$ cat config.mk
export PLATFORM = ihp-sg13g2
export DESIGN_NAME = mbox_axi_wr_bridge
export DESIGN_NICKNAME = d
export VERILOG_FILES = /design/src/rtl/mbox_axi_wr_bridge.sv
export SDC_FILE = /design/constraint.sdc
export NUM_CORES = 1
export LEC_CHECK = 0
export BUFFER_PORTS_ARGS = -buffer_cell sg13g2_buf_2
export CORE_ASPECT_RATIO = 0.7
export CORE_MARGIN = 22
export CORE_UTILIZATION = 50
export CTS_CLUSTER_DIAMETER = 120
export DETAILED_ROUTE_END_ITERATION = 7
export PLACE_DENSITY = 0.83
export SLEW_MARGIN = 20
export SYNTH_ARGS = -nofsm -noshare
export SYNTH_HDL_FRONTEND = slang
export SYNTH_SLANG_ARGS = --single-unit
$ cat constraint.sdc
create_clock -name Clk_CI -period 1.5 [get_ports Clk_CI]
set_clock_uncertainty 0.1 [all_clocks]
set_input_delay 0.15 -clock Clk_CI [delete_from_list [all_inputs] [get_ports Clk_CI]]
set_output_delay 0.15 -clock Clk_CI [all_outputs]
set_load 0.05 [all_outputs]
$ cat src/rtl/mbox_axi_wr_bridge.sv
// mbox_axi_wr_bridge: serialises AXI4 write bursts into single-word AXI-Lite writes
// on one of two 32-bit mailbox ports and merges the Lite responses into one B.
module mbox_axi_wr_bridge #(
    parameter int AXI_ADDR_WIDTH = 32,
    parameter int AXI_DATA_WIDTH = 64,
    parameter int AXI_ID_WIDTH   = 10,
    parameter int AXI_USER_WIDTH = 6,
    parameter int AXI_STRB_WIDTH = AXI_DATA_WIDTH/8,
    parameter int IF_SEL_BIT     = 12
) (
    input  logic                      Clk_CI,
    input  logic                      Rst_RBI,
    input  logic [AXI_ADDR_WIDTH-1:0] AwAddr_DI,
    input  logic                      AwValid_SI,
    output logic                      AwReady_SO,
    input  logic [7:0]                AwLen_SI,
    input  logic [AXI_ID_WIDTH-1:0]   AwId_DI,
    input  logic [AXI_DATA_WIDTH-1:0] WData_DI,
    input  logic [AXI_STRB_WIDTH-1:0] WStrb_DI,
    input  logic                      WValid_SI,
    output logic                      WReady_SO,
    output logic                      BValid_SO,
    input  logic                      BReady_SI,
    output logic [AXI_ID_WIDTH-1:0]   BId_DO,
    output logic [1:0]                BResp_DO,
    output logic [AXI_USER_WIDTH-1:0] BUser_DO,
    output logic [AXI_ADDR_WIDTH-1:0] If0_AwAddr_DO,
    output logic                      If0_AwValid_SO,
    input  logic                      If0_AwReady_SI,
    output logic [31:0]               If0_WData_DO,
    output logic [3:0]                If0_WStrb_DO,
    output logic                      If0_WValid_SO,
    input  logic                      If0_WReady_SI,
    input  logic                      If0_BValid_SI,
    output logic                      If0_BReady_SO,
    input  logic [1:0]                If0_BResp_DI,
    output logic [AXI_ADDR_WIDTH-1:0] If1_AwAddr_DO,
    output logic                      If1_AwValid_SO,
    input  logic                      If1_AwReady_SI,
    output logic [31:0]               If1_WData_DO,
    output logic [3:0]                If1_WStrb_DO,
    output logic                      If1_WValid_SO,
    input  logic                      If1_WReady_SI,
    input  logic                      If1_BValid_SI,
    output logic                      If1_BReady_SO,
    input  logic [1:0]                If1_BResp_DI
);
    localparam int NL = AXI_DATA_WIDTH/32;
    localparam int SB = $clog2(AXI_STRB_WIDTH);
    typedef enum logic [2:0] {IDLE, W_ACC, LITE_REQ, LITE_RSP, B_RSP} state_e;
    state_e                     state_q, state_d;
    logic                       init_q;
    logic [AXI_ADDR_WIDTH-SB-1:0] addr_q, addr_d;
    logic [AXI_ID_WIDTH-1:0]    id_q, id_d;
    logic [7:0]                 len_q, len_d, cnt_q, cnt_d;
    logic [1:0]                 resp_q, resp_d;
    logic                       sel_q, sel_d;
    logic [AXI_ADDR_WIDTH-1:0]  laddr_q, laddr_d;
    logic [31:0]                ldata_q, ldata_d;
    logic [3:0]                 lstrb_q, lstrb_d;
    logic                       aw_done_q, aw_done_d, w_done_q, w_done_d;
    logic [31:0]                pick_data;
    logic [3:0]                 pick_strb;
    logic [AXI_ADDR_WIDTH-1:0]  lane_off;
    logic                       req_aw, req_w, rsp, lite_aw_hs, lite_w_hs, lite_b_hs, last;
    logic [1:0]                 lite_bresp;
    // Lowest lane with any strobe wins; higher lanes of the beat are discarded.
    always_comb begin
        pick_data = '0;
        pick_strb = '0;
        lane_off  = '0;
        for (int k = NL-1; k >= 0; k--) begin
            if (|WStrb_DI[4*k +: 4]) begin
                pick_data = WData_DI[32*k +: 32];
                pick_strb = WStrb_DI[4*k +: 4];
                lane_off  = AXI_ADDR_WIDTH'(4*k);
            end
        end
    end
    assign req_aw     = (state_q == LITE_REQ) & ~aw_done_q;
    assign req_w      = (state_q == LITE_REQ) & ~w_done_q;
    assign rsp        = state_q == LITE_RSP;
    assign lite_aw_hs = req_aw & (sel_q ? If1_AwReady_SI : If0_AwReady_SI);
    assign lite_w_hs  = req_w & (sel_q ? If1_WReady_SI : If0_WReady_SI);
    assign lite_b_hs  = rsp & (sel_q ? If1_BValid_SI : If0_BValid_SI);
    assign lite_bresp = sel_q ? If1_BResp_DI : If0_BResp_DI;
    assign last       = cnt_q == len_q;
    always_comb begin
        state_d   = state_q;
        addr_d    = addr_q;
        id_d      = id_q;
        len_d     = len_q;
        cnt_d     = cnt_q;
        resp_d    = resp_q;
        sel_d     = sel_q;
        laddr_d   = laddr_q;
        ldata_d   = ldata_q;
        lstrb_d   = lstrb_q;
        aw_done_d = aw_done_q;
        w_done_d  = w_done_q;
        case (state_q)
            IDLE: if (AwValid_SI & init_q) begin
                addr_d  = AwAddr_DI[AXI_ADDR_WIDTH-1:SB];
                id_d    = AwId_DI;
                len_d   = AwLen_SI;
                cnt_d   = '0;
                resp_d  = 2'b00;
                sel_d   = AwAddr_DI[IF_SEL_BIT];
                state_d = W_ACC;
            end
            W_ACC: if (WValid_SI) begin
                if (|WStrb_DI) begin
                    laddr_d = {addr_q, SB'(0)} | lane_off;
                    ldata_d = pick_data;
                    lstrb_d = pick_strb;
                    state_d = LITE_REQ;
                end else if (last) state_d = B_RSP;
                else cnt_d = cnt_q + 8'd1;
            end
            LITE_REQ: begin
                aw_done_d = aw_done_q | lite_aw_hs;
                w_done_d  = w_done_q | lite_w_hs;
                if (aw_done_d & w_done_d) begin
                    aw_done_d = 1'b0;
                    w_done_d  = 1'b0;
                    state_d   = LITE_RSP;
                end
            end
            LITE_RSP: if (lite_b_hs) begin
                resp_d  = (lite_bresp > resp_q) ? lite_bresp : resp_q;
                state_d = last ? B_RSP : W_ACC;
                cnt_d   = last ? cnt_q : cnt_q + 8'd1;
            end
            B_RSP: if (BReady_SI) state_d = IDLE;
            default: state_d = IDLE;
        endcase
    end
    always_ff @(posedge Clk_CI or negedge Rst_RBI) begin
        if (!Rst_RBI) begin
            state_q   <= IDLE;
            init_q    <= 1'b0;
            addr_q    <= '0;
            id_q      <= '0;
            len_q     <= '0;
            cnt_q     <= '0;
            resp_q    <= '0;
            sel_q     <= 1'b0;
            laddr_q   <= '0;
            ldata_q   <= '0;
            lstrb_q   <= '0;
            aw_done_q <= 1'b0;
            w_done_q  <= 1'b0;
        end else begin
            state_q   <= state_d;
            init_q    <= 1'b1;
            addr_q    <= addr_d;
            id_q      <= id_d;
            len_q     <= len_d;
            cnt_q     <= cnt_d;
            resp_q    <= resp_d;
            sel_q     <= sel_d;
            laddr_q   <= laddr_d;
            ldata_q   <= ldata_d;
            lstrb_q   <= lstrb_d;
            aw_done_q <= aw_done_d;
            w_done_q  <= w_done_d;
        end
    end
    // init_q keeps AwReady low while reset is held, even though state_q is IDLE.
    assign AwReady_SO     = init_q & (state_q == IDLE);
    assign WReady_SO      = state_q == W_ACC;
    assign BValid_SO      = state_q == B_RSP;
    assign BId_DO         = id_q;
    assign BResp_DO       = resp_q;
    assign BUser_DO       = '0;
    assign If0_AwAddr_DO  = sel_q ? '0 : laddr_q;
    assign If0_AwValid_SO = req_aw & ~sel_q;
    assign If0_WData_DO   = sel_q ? '0 : ldata_q;
    assign If0_WStrb_DO   = sel_q ? '0 : lstrb_q;
    assign If0_WValid_SO  = req_w & ~sel_q;
    assign If0_BReady_SO  = rsp & ~sel_q;
    assign If1_AwAddr_DO  = sel_q ? laddr_q : '0;
    assign If1_AwValid_SO = req_aw & sel_q;
    assign If1_WData_DO   = sel_q ? ldata_q : '0;
    assign If1_WStrb_DO   = sel_q ? lstrb_q : '0;
    assign If1_WValid_SO  = req_w & sel_q;
    assign If1_BReady_SO  = rsp & sel_q;
endmodule

== Word level (Yosys, flattened, before mapping) ==
Index checks and enable logic that the tools add are counted.

* Register bits: 132
* Latch bits: 0
* Bits in writable memories: 0
* Memory bits (read-only): 0
* Memories kept: 0

* Add/subtract/negate cells: 1
* Multiply operators: 0
* Div/mod/pow operators: 0
* Order comparisons: 1
* Equality and inequality tests: 13
* Shifts and indexed selects: 0
* Muxes and demuxes: 37
* Bitwise gates (word level): 20
* Reductions and logical operators: 11

{| class="wikitable"
|+ Operators by type and width
! kind !! number
|-
| 32-bit two-way mux || 7
|-
| 8-bit two-way mux || 5
|-
| 32-bit OR || 1
|-
| 3-bit two-way mux || 9
|-
| 8-bit case mux with 3 select lines || 1
|-
| 4-bit two-way mux || 4
|-
| 3-bit case mux with 5 select lines || 1
|-
| 1-bit bitwise AND || 14
|-
| 8-bit by 1-bit adder with 8-bit output (second input constant) || 1
|-
| 8-bit equality test || 1
|-
| 2-bit two-way mux || 4
|-
| 2-bit by 1-bit != test with 1-bit output (second input constant) || 4
|-
| 4-bit OR reduction || 2
|-
| 8-bit OR reduction || 1
|-
| 3-bit by 2-bit equality test with 1-bit output (second input constant) || 2
|-
| 2-bit != test (second input constant) || 3
|-
| 6-bit AND reduction || 1
|-
| 1-bit two-way mux || 5
|-
| 5-bit AND reduction || 1
|-
| 2-bit case mux with 2 select lines || 1
|-
| 4-bit AND reduction || 1
|-
| 3-bit by 1-bit equality test with 1-bit output (second input constant) || 1
|-
| 3-bit equality test (second input constant) || 1
|-
| 3-bit zero test || 1
|-
| other kinds (8) || 11
|}

== Longest topological paths before layout ==
Gate-level depths: netlist of the first run.

* Depth after elaboration: 7
* Depth in mapped cells: 8
* Mapped depth without buffers: 6

== Least setup slack after synthesis of the first run ==
Ideal clock, no wire load.

* Path kind: input port to flip-flop
* Start: in WStrb_DI[2]
* End: reg cnt_q[7]
* Setup time: 0.122 ns
* Arrival time: 1.124 ns
* Setup slack: 0.155 ns
* Cell stages on the path: 7
* Path buffers: 1
* Path through: nor4_2 -> a21oi_2 -> a21o_1 -> buf_4 -> nor4_2 -> and2_1 -> mux2_1

* Word-level cells in the longest chain between the ends: 3

{| class="wikitable"
|+ RTL lines
! item !! line !! RTL
|-
| start: declaration || 19 || <nowiki>input logic [AXI_STRB_WIDTH-1:0] WStrb_DI,</nowiki>
|-
| 8-bit OR reduction || 112 || <nowiki>if (|WStrb_DI) begin</nowiki>
|-
| 2-bit != test (no line) || n/a ||
|-
| 5-bit AND reduction (no line) || n/a ||
|-
| end signal: assignment || 159 || <nowiki>cnt_q <= cnt_d;</nowiki>
|-
| end: declaration || 55 || <nowiki>logic [7:0] len_q, len_d, cnt_q, cnt_d;</nowiki>
|}

Every way passes these cells.
A chain may end at the register's enable or synchronous reset.

==> out/results.ini, run 1 <==
[clock_tree]
tritoncts = built
cts_buffer_depth = 3
cts_buffers = 49
cts_max_level = 5
clk_latency_ns = 0.36
clock-root-buffer = buf_8
numClockSinks = 129
clk_pin_slew_ns = 0.03

[sta]
final.setup.tns_ns = 0
final_hold_viol_count = 0
final-setup-viol-count = 0
slew_headroom = 0.874
slew_viol_final = 0
tightest_slew_ns = 0.315
hold_slack_ns = 0.0376
max_clock_freq_mhz = 680
finalCritPeriodShare = 0.980
rsz0062_at_grt = true
drv_fanout = 1
period_minus_slack_ns = 1.47

[floorplanning]
die_w_um = 226
dieArea_mm2 = 0.0389
start_util = 0.513
ios = 300
core_area_mm2 = 0.0227
fp-row-count = 33
chipHeight_um = 172
nWellTaps = 0

[pwr]
p_leak_uw = 0.480
vdd_drop_max_mv = 28.0
p_per_area_mw_per_mm2 = 1130

[job]
cap_violations = 0

[setup_path]
crit_start = addr_q[9]
path_delay_family = buffers and inverters
arrival_ns = 1.22
slowest_stage = dfrbpq_2
rr_worst_depth = 9
cp_max_fo = 8
path_class = reg -> out
cp.buffers_inverters = 7
required_ns = 1.25
crit_top_cell = buf_16
crit_chain = buf_8 > buf_16 > buf_16 > buf_16 > buf_16 > buf_8 > nor2b_2 > buf_8
max_stage_delay_ns = 0.19
r2r-start = addr_q[9]
cp-end-kind = output pin
cp.depth = 8
crit_path_start_kind = flip-flop

[layout]
area_delta_synth_final_pct = 62.0
drive_gt1_frac = 0.351
layout_common_cells = 275 x buf_2, 126 x dfrbpq_1, 120 x dlygate4sd3_1
final_common_cell = buf_2
fin_area_mm2 = 0.0189
n_antenna_cell = 0
nets = 1274

[logic_synthesis]
synth-simple-area-share = 0.184
syn_area_per_cell_um2 = 18.6
synth.mux.area_fraction = 0.131
synth_cells = 625
synth_xor_area_frac = 0.0162
synth_seq_cells = 129
syn-cell-area_mm2 = 0.0117
synth_compound_area_frac = 0.0801
ys_warn_count = 1
synthDistinctLibCells = 34
synth_comb_area_leader = simple AND/OR/NAND/NOR gates
synth-seq-area-share = 0.542

[grt]
grt_pass1_wl_um = 55200
grt_max_degree = 17
track_usage = 0.128
antenna_found_initial = 0
grt_pass1_vias = 6930
grt-ovfl-total = 0

[place]
dpl_cell_area_mm2 = 0.0147
gp_routability_congestion = 0.630
port_buffers = 286
place_hpwl_um = 24400

[route]
vias = 6982
drt_wl_total_um = 39500
ant_nets = 0
drt_iter0_markers = 562
drc_errors = 0
firstDrtPassIters = 5
routedWlPerCell_um = 34.8
vias_per_cell = 6.15

[status]
status = finished, violations left
violations = max-fanout violations

[min_path]
hold_class = in -> reg
holdPathStages = 4
min_from = If1_WReady_SI

## path summary, 6_finish.rpt
check | end | slack, ns
worst max-delay path | If0_AwAddr_DO[25] | 0.03
worst min-delay path | w_done_q | 0.04
worst max register to register | BResp_DO[0] | 0.07
worst min register to register | ldata_q[19] | 0.19
max in group asynchronous | addr_q[24] | 0.83
min in group asynchronous | BId_DO[0] | 0.06
## state kept, by name (all words and copies together) (netlist names)
name,cells
ldata_q,32
laddr_q,30
addr_q,29
BId_DO,10
cnt_q,8
len_q,8
lstrb_q,4
state_q,3
BResp_DO,2
aw_done_q,1
init_q,1
w_done_q,1
## layout make-up
cell class | instances | area (µm²)
fill | 682 | 3820
tie | 11 | 79.8
inverter | 7 | 38.1
sequential | 129 | 6330
clock buffer | 49 | 1500
multi-input combinational | 428 | 4840
timing repair buffer | 511 | 6080
clock inverter | 1 | 5.44
## report_power, final
group / internal [µW] / total (µW) / switching [µW]
clock network: 3160 / 4470 / 1310
registers: 6880 / 7740 / 860
logic: 3730 / 9090 / 5360
## synth_stat cells
cell type | number | share of area
dfrbpq_1 | 129 | 0.54
xor2_1 | 12 | 0.015
nor2b_1 | 68 | 0.053
nand3b_1 | 2 | 0.0022
a21oi_1 | 15 | 0.012
inv_1 | 7 | 0.0033
a221oi_1 | 1 | 0.0012
and2_1 | 80 | 0.062
or4_1 | 1 | 0.0012
nor4_2 | 3 | 0.0056
tiehi | 1 | 0.00062
nand2b_1 | 4 | 0.0031
buf_4 | 4 | 0.0050
buf_1 | 36 | 0.022
nor2_1 | 7 | 0.0044
buf_2 | 19 | 0.015
o21ai_1 | 41 | 0.032
and3_1 | 1 | 0.0011
nor3_2 | 1 | 0.0014
or2_1 | 4 | 0.0031
mux2_1 | 84 | 0.13
a22oi_1 | 33 | 0.031
a21o_1 | 3 | 0.0033
nand2_1 | 47 | 0.029
nand4_1 | 2 | 0.0019
nor2_2 | 1 | 0.00093
nor4_1 | 6 | 0.0056
nand3_1 | 3 | 0.0023
nor3_1 | 5 | 0.0039
tielo | 1 | 0.00062
or3_1 | 1 | 0.0011
a21oi_2 | 1 | 0.0012
or4_2 | 1 | 0.0014
xnor2_1 | 1 | 0.0012
## per-layer routing
layer / track usage / vias to the layer above / wire length [µm]
Metal5: 0 / - / 15
Metal4: 0.0145 / 6 / 2710
Metal3: 0.169 / 364 / 14800
Metal2: 0.355 / 3381 / 22000
Metal1: - / 3231 / -
## metrics by stage
| stage | util | cells | total power, µW | setup WS (ns) |
|---|---|---|---|---|
| 6_report | 0.832 | 1136 | 21300 | 0.0305 |
| 5_1_grt | 0.832 | 1136 | 22000 | -0.0510 |
| 4_1_cts | 0.815 | 1135 | 20300 | 0.00187 |
| 3_5_place_dp | 0.649 | 963 | 15300 | 0.0374 |
| 3_3_place_gp | 0.649 | 961 | 15100 | 0.0566 |
| 2_1_floorplan | - | 634 | 12900 | 0.155 |
## what timing repair did
item                                    in CTS  in global routing
pin swaps                                    0                  1
resized for setup                           49                 50
setup buffers                                2                  1
hold buffers                               120                  0
endpoints found under the setup margin     112                 91
hold endpoints to repair                    84                  0
## worst reg2reg max path, delay by kind of cell, from the launching register on
family	cells	stage delay, ns
mux	1	0.14
buf+inv	3	0.37
compound gates	5	0.49
flops	1	0.20
## logic make-up after synthesis
group	Yosys count
xor+xnor	13
buf+inv	66
simple gates	237
mux	84
compound gates	94
flops	129
other cells	2
Power figures use the tool's default switching activity.
==> run 2: changes to the inputs <==
Settings changed: CELL_PAD_IN_SITES_DETAIL_PLACEMENT set to 1, CELL_PAD_IN_SITES_GLOBAL_PLACEMENT set to 2, CORE_UTILIZATION 50 to 31, PLACE_DENSITY 0.83 to unset, PLACE_DENSITY_LB_ADDON set to 0.1.
==> run 2 against run 1 <==
  * The run still ends with max-fanout violations unresolved
  * Core utilization fell by 32 points
  * First-iteration DRC count fell by 61%
  * Largest power group unchanged
  * Critical endpoint is now If1_WData_DO[25]
  * Routed wire length fell by 7.6%
  * Combinational power fell by 2.9%
  * Final cell count rose by 0.70%
  * Sequential power fell by 2%
  * Worst setup slack improved by 0.018 ns
  * Non-clock buffer count rose by 8
==> out/results.ini, run 2 (synthesis gave the netlist of run 1 again) <==
[status]
status = finished, violations left  ; unchanged
violations = max-fanout violations  ; unchanged

[layout]
drive_gt1_frac = 0.368  ; was 0.351
area_delta_synth_final_pct = 62.8  ; was 62.0%
largest_register = ldata_q  ; unchanged
final_common_cell = buf_2  ; unchanged
layout_common_cells = 281 x buf_2, 126 x dfrbpq_1, 124 x dlygate4sd3_1  ; was 275 x buf_2, 126 x dfrbpq_1, 120 x dlygate4sd3_1
fin_area_mm2 = 0.0190  ; was 0.0189 mm²
top_regs = ldata_q: 32 flops, laddr_q: 30 flops, addr_q: 29 flops  ; unchanged
largest_reg_flops = 32  ; unchanged
multiInputGateArea_mm2 = 0.00487  ; was 0.00484 mm²
register_area_mm2 = 0.00633  ; unchanged
n_antenna_cell = 0  ; unchanged
nets = 1282  ; was 1274
n_fill_cell = 2367  ; was 682

[sta]
period_minus_slack_ns = 1.45  ; was 1.47 ns
slew_viol_final = 0  ; unchanged
final.setup.tns_ns = 0  ; unchanged
tightest_slew_ns = 0.252  ; was 0.315 ns
drv_fanout = 1  ; unchanged
finalCritPeriodShare = 0.967  ; was 0.980
final-setup-viol-count = 0  ; unchanged
max_clock_freq_mhz = 689  ; was 680 MHz
final_hold_viol_count = 0  ; unchanged
rsz0062_at_grt = true  ; unchanged
setup_ws_ns = 0.0488  ; was 0.0305 ns
slew_headroom = 0.900  ; was 0.874

[route]
vias_per_cell = 5.48  ; was 6.15
drt_iter0_markers = 218  ; was 562
wl_metal4_um = 308  ; was 2710 µm
metal3_length_um = 15300  ; was 14800 µm
ant_nets = 0  ; unchanged
firstDrtPassIters = 4  ; was 5
vias = 6273  ; was 6982
drc_errors = 0  ; unchanged
wl_metal2_um = 20900  ; was 22000 µm
drt_wl_total_um = 36500  ; was 39500 µm
routedWlPerCell_um = 31.9  ; was 34.8 µm

[pwr]
p_per_area_mw_per_mm2 = 1100  ; was 1130 mW/mm²
p_leak_uw = 1.20  ; was 0.480 µW
vdd_drop_max_mv = 12.2  ; was 28.0 mV

[setup_path]
slowest_stage = dfrbpq_2  ; unchanged
cp-end-kind = output pin  ; unchanged
crit_chain = buf_8 > buf_4 > buf_8 > buf_4 > and2_1 > buf_8  ; was buf_8 > buf_16 > buf_16 > buf_16 > buf_16 > buf_8 > nor2b_2 > buf_8
path_class = reg -> out  ; unchanged
crit_path_start_kind = flip-flop  ; unchanged
crit_top_cell = buf_8  ; was buf_16
max_stage_delay_ns = 0.20  ; was 0.19 ns
cp_max_fo = 8  ; unchanged
required_ns = 1.25  ; about the same
arrival_ns = 1.20  ; was 1.22 ns

[grt]
antenna_found_initial = 0  ; unchanged
grt-ovfl-total = 0  ; unchanged
grt_pass1_wl_um = 53600  ; was 55200 µm
grt_max_degree = 17  ; unchanged
track_usage = 0.0831  ; was 0.128
grt_pass1_vias = 6988  ; was 6930

[clock_tree]
cts_buffer_depth = 3  ; unchanged
numClockSinks = 129  ; unchanged
clock-root-buffer = buf_8  ; unchanged
cts_max_level = 5  ; unchanged
cts_buffers = 49  ; unchanged
tritoncts = built  ; unchanged
clk_latency_ns = 0.37  ; was 0.36 ns
clk_pin_slew_ns = 0.02  ; was 0.03 ns

[floorplanning]
nWellTaps = 0  ; unchanged
start_util = 0.317  ; was 0.513
fp-row-count = 42  ; was 33
die_w_um = 276  ; was 226 µm
ios = 300  ; unchanged
chipHeight_um = 206  ; was 172 µm
core_area_mm2 = 0.0367  ; was 0.0227 mm²
dieArea_mm2 = 0.0569  ; was 0.0389 mm²

[place]
place_hpwl_um = 28400  ; was 24400 µm
gp_routability_congestion = 0.611  ; was 0.630
dp_slack_ns = -0.0238  ; was 0.0374 ns
dpl_cell_area_mm2 = 0.0147  ; about the same
port_buffers = 286  ; unchanged

[job]
cap_violations = 0  ; unchanged

[min_path]
hold_class = in -> reg  ; unchanged

==> run 2: cell count changes in the layout (fill, tap and decap cells not counted), moves of 2 or more <==
cell	previous run	this run
buf_1	64	53
dlygate4sd3_1	120	124
buf_16	21	16
nand2_1	46	44
and2_1	79	77
buf_2	275	281
nand2_2	1	3
and2_2	1	3
buf_4	19	28
buf_8	61	66
==> run 2: path summary, 6_finish.rpt <==
path / start / to / slack (ns) / depth (start not counted)
setup / recovery: addr_q[9] / If1_WData_DO[25] / 0.05 / 6
hold reg to reg: ldata_q[29] / ldata_q[29] / 0.19 / 2
setup reg to reg: state_q[1] / cnt_q[6] / 0.12 / 7
max in group asynchronous: Rst_RBI / cnt_q[2] / 0.84 / 3
hold / removal: If1_WReady_SI / w_done_q / 0.02 / 4
min in group asynchronous: Rst_RBI / addr_q[18] / 0.09 / 2
==> run 2: layout make-up <==
| type | instances | share of cell area |
|---|---|---|
| Clock buffer | 49 | 0.0793 |
| Multi-Input combinational cell | 428 | 0.257 |
| Tie cell | 11 | 0.00421 |
| Clock inverter | 1 | 0.000287 |
| Timing Repair Buffer | 519 | 0.324 |
| Sequential cell | 129 | 0.333 |
| Inverter | 7 | 0.00201 |
==> run 2: routing by layer <==
layer,vias up,part of all wire,GRT usage
Metal3,55,0.42,0.129
Metal5,-,0,0
Metal1,3249,-,-
Metal2,2969,0.57,0.212
Metal4,0,0.0084,0
==> run 2: timing repair <==
action / 4_1_cts / 5_1_grt
hold buffers: 122 / 2
hold endpoints to repair: 85 / 1
setup endpoints to repair: 113 / 122
setup buffers: 1 / 4
pin swaps: 0 / 4
resized for setup: 44 / 80
==> run 2: critical path, delay by kind of cell, from the launching register on <==
| family | cells | cell delay [ns] |
|---|---|---|
| buf+inv | 5 | 0.51 |
| simple gates | 1 | 0.12 |
| flops | 1 | 0.20 |
==> run 2: per-stage QoR <==
step / instances / hold slack [ns] / util / power [µW]
floorplan: 634 / 0.147 / - / 12900
detailed placement: 965 / 0.186 / 0.401 / 15500
global route: 1144 / -0.00261 / 0.516 / 21800
global placement: 965 / 0.184 / 0.401 / 15300
finish: 1144 / 0.0228 / 0.516 / 20900
CTS: 1138 / 0.00260 / 0.501 / 20400
==> run 2: power breakdown <==
part / internal, µW / total [µW] / switching, µW
Clock: 3160 / 4420 / 1270
Sequential: 6880 / 7620 / 742
Combinational: 3700 / 8830 / 5120
Total: 13700 / 20900 / 7130
==> run 3: changes to the inputs <==
Settings changed: GPL_TIMING_DRIVEN set to 0.
==> run 3 against run 2 <==
  * The flow still finishes with violations (max-fanout violations)
  * Sequential power hardly changed
  * Clock power is 2% higher
  * Via count is 5.4% higher
  * Final cell count is 2.7% higher
  * Clock-buffer cell count stayed put
  * Fmax is 0.16% lower
  * Global-route usage is 1.3 points higher
  * Critical path depth is 1 higher
  * Critical endpoint is now If0_AwValid_SO
  * Largest power group unchanged
==> out/results.ini, run 3 (synthesis gave the netlist of run 1 again) <==
[setup_path]
crit_top_cell = buf_8  ; unchanged
cp_max_fo = 7  ; was 8
crit_path_start_kind = flip-flop  ; unchanged
path_delay_family = buffers and inverters  ; unchanged
arrival_ns = 1.20  ; about the same
required_ns = 1.25  ; about the same
path_class = reg -> out  ; unchanged
slowest_stage = dfrbpq_2  ; unchanged
max_stage_delay_ns = 0.20  ; about the same
cp.buffers_inverters = 4  ; was 5
cp-end-kind = output pin  ; unchanged
crit_chain = buf_8 > buf_16 > nor2b_2 > buf_2 > nand2_2 > nor3_2 > buf_8  ; was buf_8 > buf_4 > buf_8 > buf_4 > and2_1 > buf_8

[floorplanning]
chipHeight_um = 206  ; unchanged
start_util = 0.317  ; unchanged
ios = 300  ; unchanged
dieArea_mm2 = 0.0569  ; unchanged
nWellTaps = 0  ; unchanged
fp-row-count = 42  ; unchanged
die_w_um = 276  ; unchanged
core_area_mm2 = 0.0367  ; unchanged

[route]
routedWlPerCell_um = 35.7  ; was 31.9 µm
drt_wl_total_um = 41900  ; was 36500 µm
vias = 6612  ; was 6273
drc_errors = 0  ; unchanged
drt_iter0_markers = 357  ; was 218
ant_nets = 0  ; unchanged
vias_per_cell = 5.63  ; was 5.48
firstDrtPassIters = 4  ; unchanged

[sta]
finalCritPeriodShare = 0.969  ; was 0.967
final-setup-viol-count = 0  ; unchanged
drv_fanout = 1  ; unchanged
max_clock_freq_mhz = 688  ; was 689 MHz
final_hold_viol_count = 0  ; unchanged
slew_viol_final = 0  ; unchanged
final.setup.tns_ns = 0  ; unchanged
period_minus_slack_ns = 1.45  ; about the same
rsz0062_at_grt = true  ; unchanged
tightest_slew_ns = 0.309  ; was 0.252 ns
slew_headroom = 0.877  ; was 0.900
hold_slack_ns = 0.0277  ; was 0.0228 ns

[layout]
area_delta_synth_final_pct = 75.8  ; was 62.8%
final_util = 0.558  ; was 0.516
multiInputGateArea_mm2 = 0.00500  ; was 0.00487 mm²
final_common_cell = buf_2  ; unchanged
top_regs = ldata_q: 32 flops, laddr_q: 30 flops, addr_q: 29 flops  ; unchanged
fin_cells = 1175  ; was 1144
largest_reg_flops = 32  ; unchanged
n_antenna_cell = 0  ; unchanged
register_area_mm2 = 0.00633  ; unchanged
layout_common_cells = 230 x buf_2, 126 x dfrbpq_1, 126 x buf_8, 126 x dlygate4sd3_1, 84 x mux2_1  ; was 281 x buf_2, 126 x dfrbpq_1, 124 x dlygate4sd3_1
nets = 1313  ; was 1282
largest_register = ldata_q  ; unchanged
drive_gt1_frac = 0.397  ; was 0.368
n_fill_cell = 2272  ; was 2367

[clock_tree]
tritoncts = built  ; unchanged
cts_max_level = 5  ; unchanged
clk_latency_ns = 0.37  ; about the same
clk_pin_slew_ns = 0.02  ; about the same
clock-root-buffer = buf_8  ; unchanged
numClockSinks = 129  ; unchanged
cts_buffers = 49  ; unchanged
cts_buffer_depth = 3  ; unchanged

[job]
cap_violations = 0  ; unchanged

[pwr]
vdd_drop_max_mv = 12.3  ; was 12.2 mV
p_leak_uw = 1.15  ; was 1.20 µW
p_per_area_mw_per_mm2 = 1120  ; was 1100 mW/mm²

[place]
dp.cells = 981  ; was 965
gp_routability_congestion = 0.608  ; was 0.611
port_buffers = 286  ; unchanged
place_hpwl_um = 31400  ; was 28400 µm

[status]
status = finished, violations left  ; unchanged
violations = max-fanout violations  ; unchanged

[grt]
grt_max_degree = 17  ; unchanged
grt_pass1_vias = 7363  ; was 6988
grt_pass1_wl_um = 60300  ; was 53600 µm
track_usage = 0.0956  ; was 0.0831
grt-ovfl-total = 0  ; unchanged
antenna_found_initial = 0  ; unchanged

[min_path]
hold_class = in -> reg  ; unchanged

## run 3: timing repair
action,CTS,global route
gates resized for setup,287,36
hold buffers,126,0
endpoints found under the hold margin,87,0
pin swaps,4,8
endpoints found under the setup margin,237,150
setup buffers,7,11
## run 3: worst reg2reg max path, stage by stage, from the launching register on
cell	delay, ns
dfrbpq_1	0.17
buf_1	0.09
buf_8	0.09
nand3b_1	0.10
nor2_2	0.06
or3_1	0.15
buf_4	0.10
nor4_1	0.21
xor2_1	0.16
and2_1	0.10
## run 3: layer usage
metal,GRT usage,vias up,share of wire,wire (µm)
Metal5,0,-,0.00041,17
Metal4,0.00424,6,0.021,882
Metal3,0.149,105,0.43,18000
Metal2,0.240,3183,0.55,23000
Metal1,-,3318,-,-
## run 3: metrics by stage
stage / power [µW] / instance area, µm² / setup slack (ns)
final: 22900 / 20500 / 0.0465
after global routing: 23800 / 20500 / -0.0413
after CTS: 22600 / 20100 / 0.00313
after detailed placement: 15700 / 14800 / -0.622
after global placement: 15300 / 14300 / -0.684
after floorplan: 12900 / 11700 / 0.155
## run 3: path summary, 6_finish.rpt
| kind | startpoint | end | slack [ns] | cells after the start |
|---|---|---|---|---|
| worst max-delay path | state_q[0] | If0_AwValid_SO | 0.05 | 7 |
| max in group asynchronous | Rst_RBI | ldata_q[0] | 0.45 | 5 |
| min in group asynchronous | Rst_RBI | init_q | 0.08 | 2 |
| worst max register to register | state_q[2] | cnt_q[3] | 0.07 | 9 |
| worst min register to register | ldata_q[3] | ldata_q[3] | 0.19 | 2 |
| worst min-delay path | If0_BResp_DI[0] | BResp_DO[0] | 0.03 | 4 |
## run 3: where the power goes
group	total [µW]	internal, µW	switching (µW)
logic	10800	5120	5670
registers	7600	6870	726
clock network	4490	3160	1330
## run 3: layout make-up
cell class	count	share of cell area
Clock buffer	49	0.0734
Inverter	7	0.00186
Timing Repair Buffer	494	0.334
Clock inverter	1	0.000266
Tie cell	11	0.00390
Sequential cell	129	0.309
Multi-Input combinational cell	428	0.244
Buffer	56	0.0332
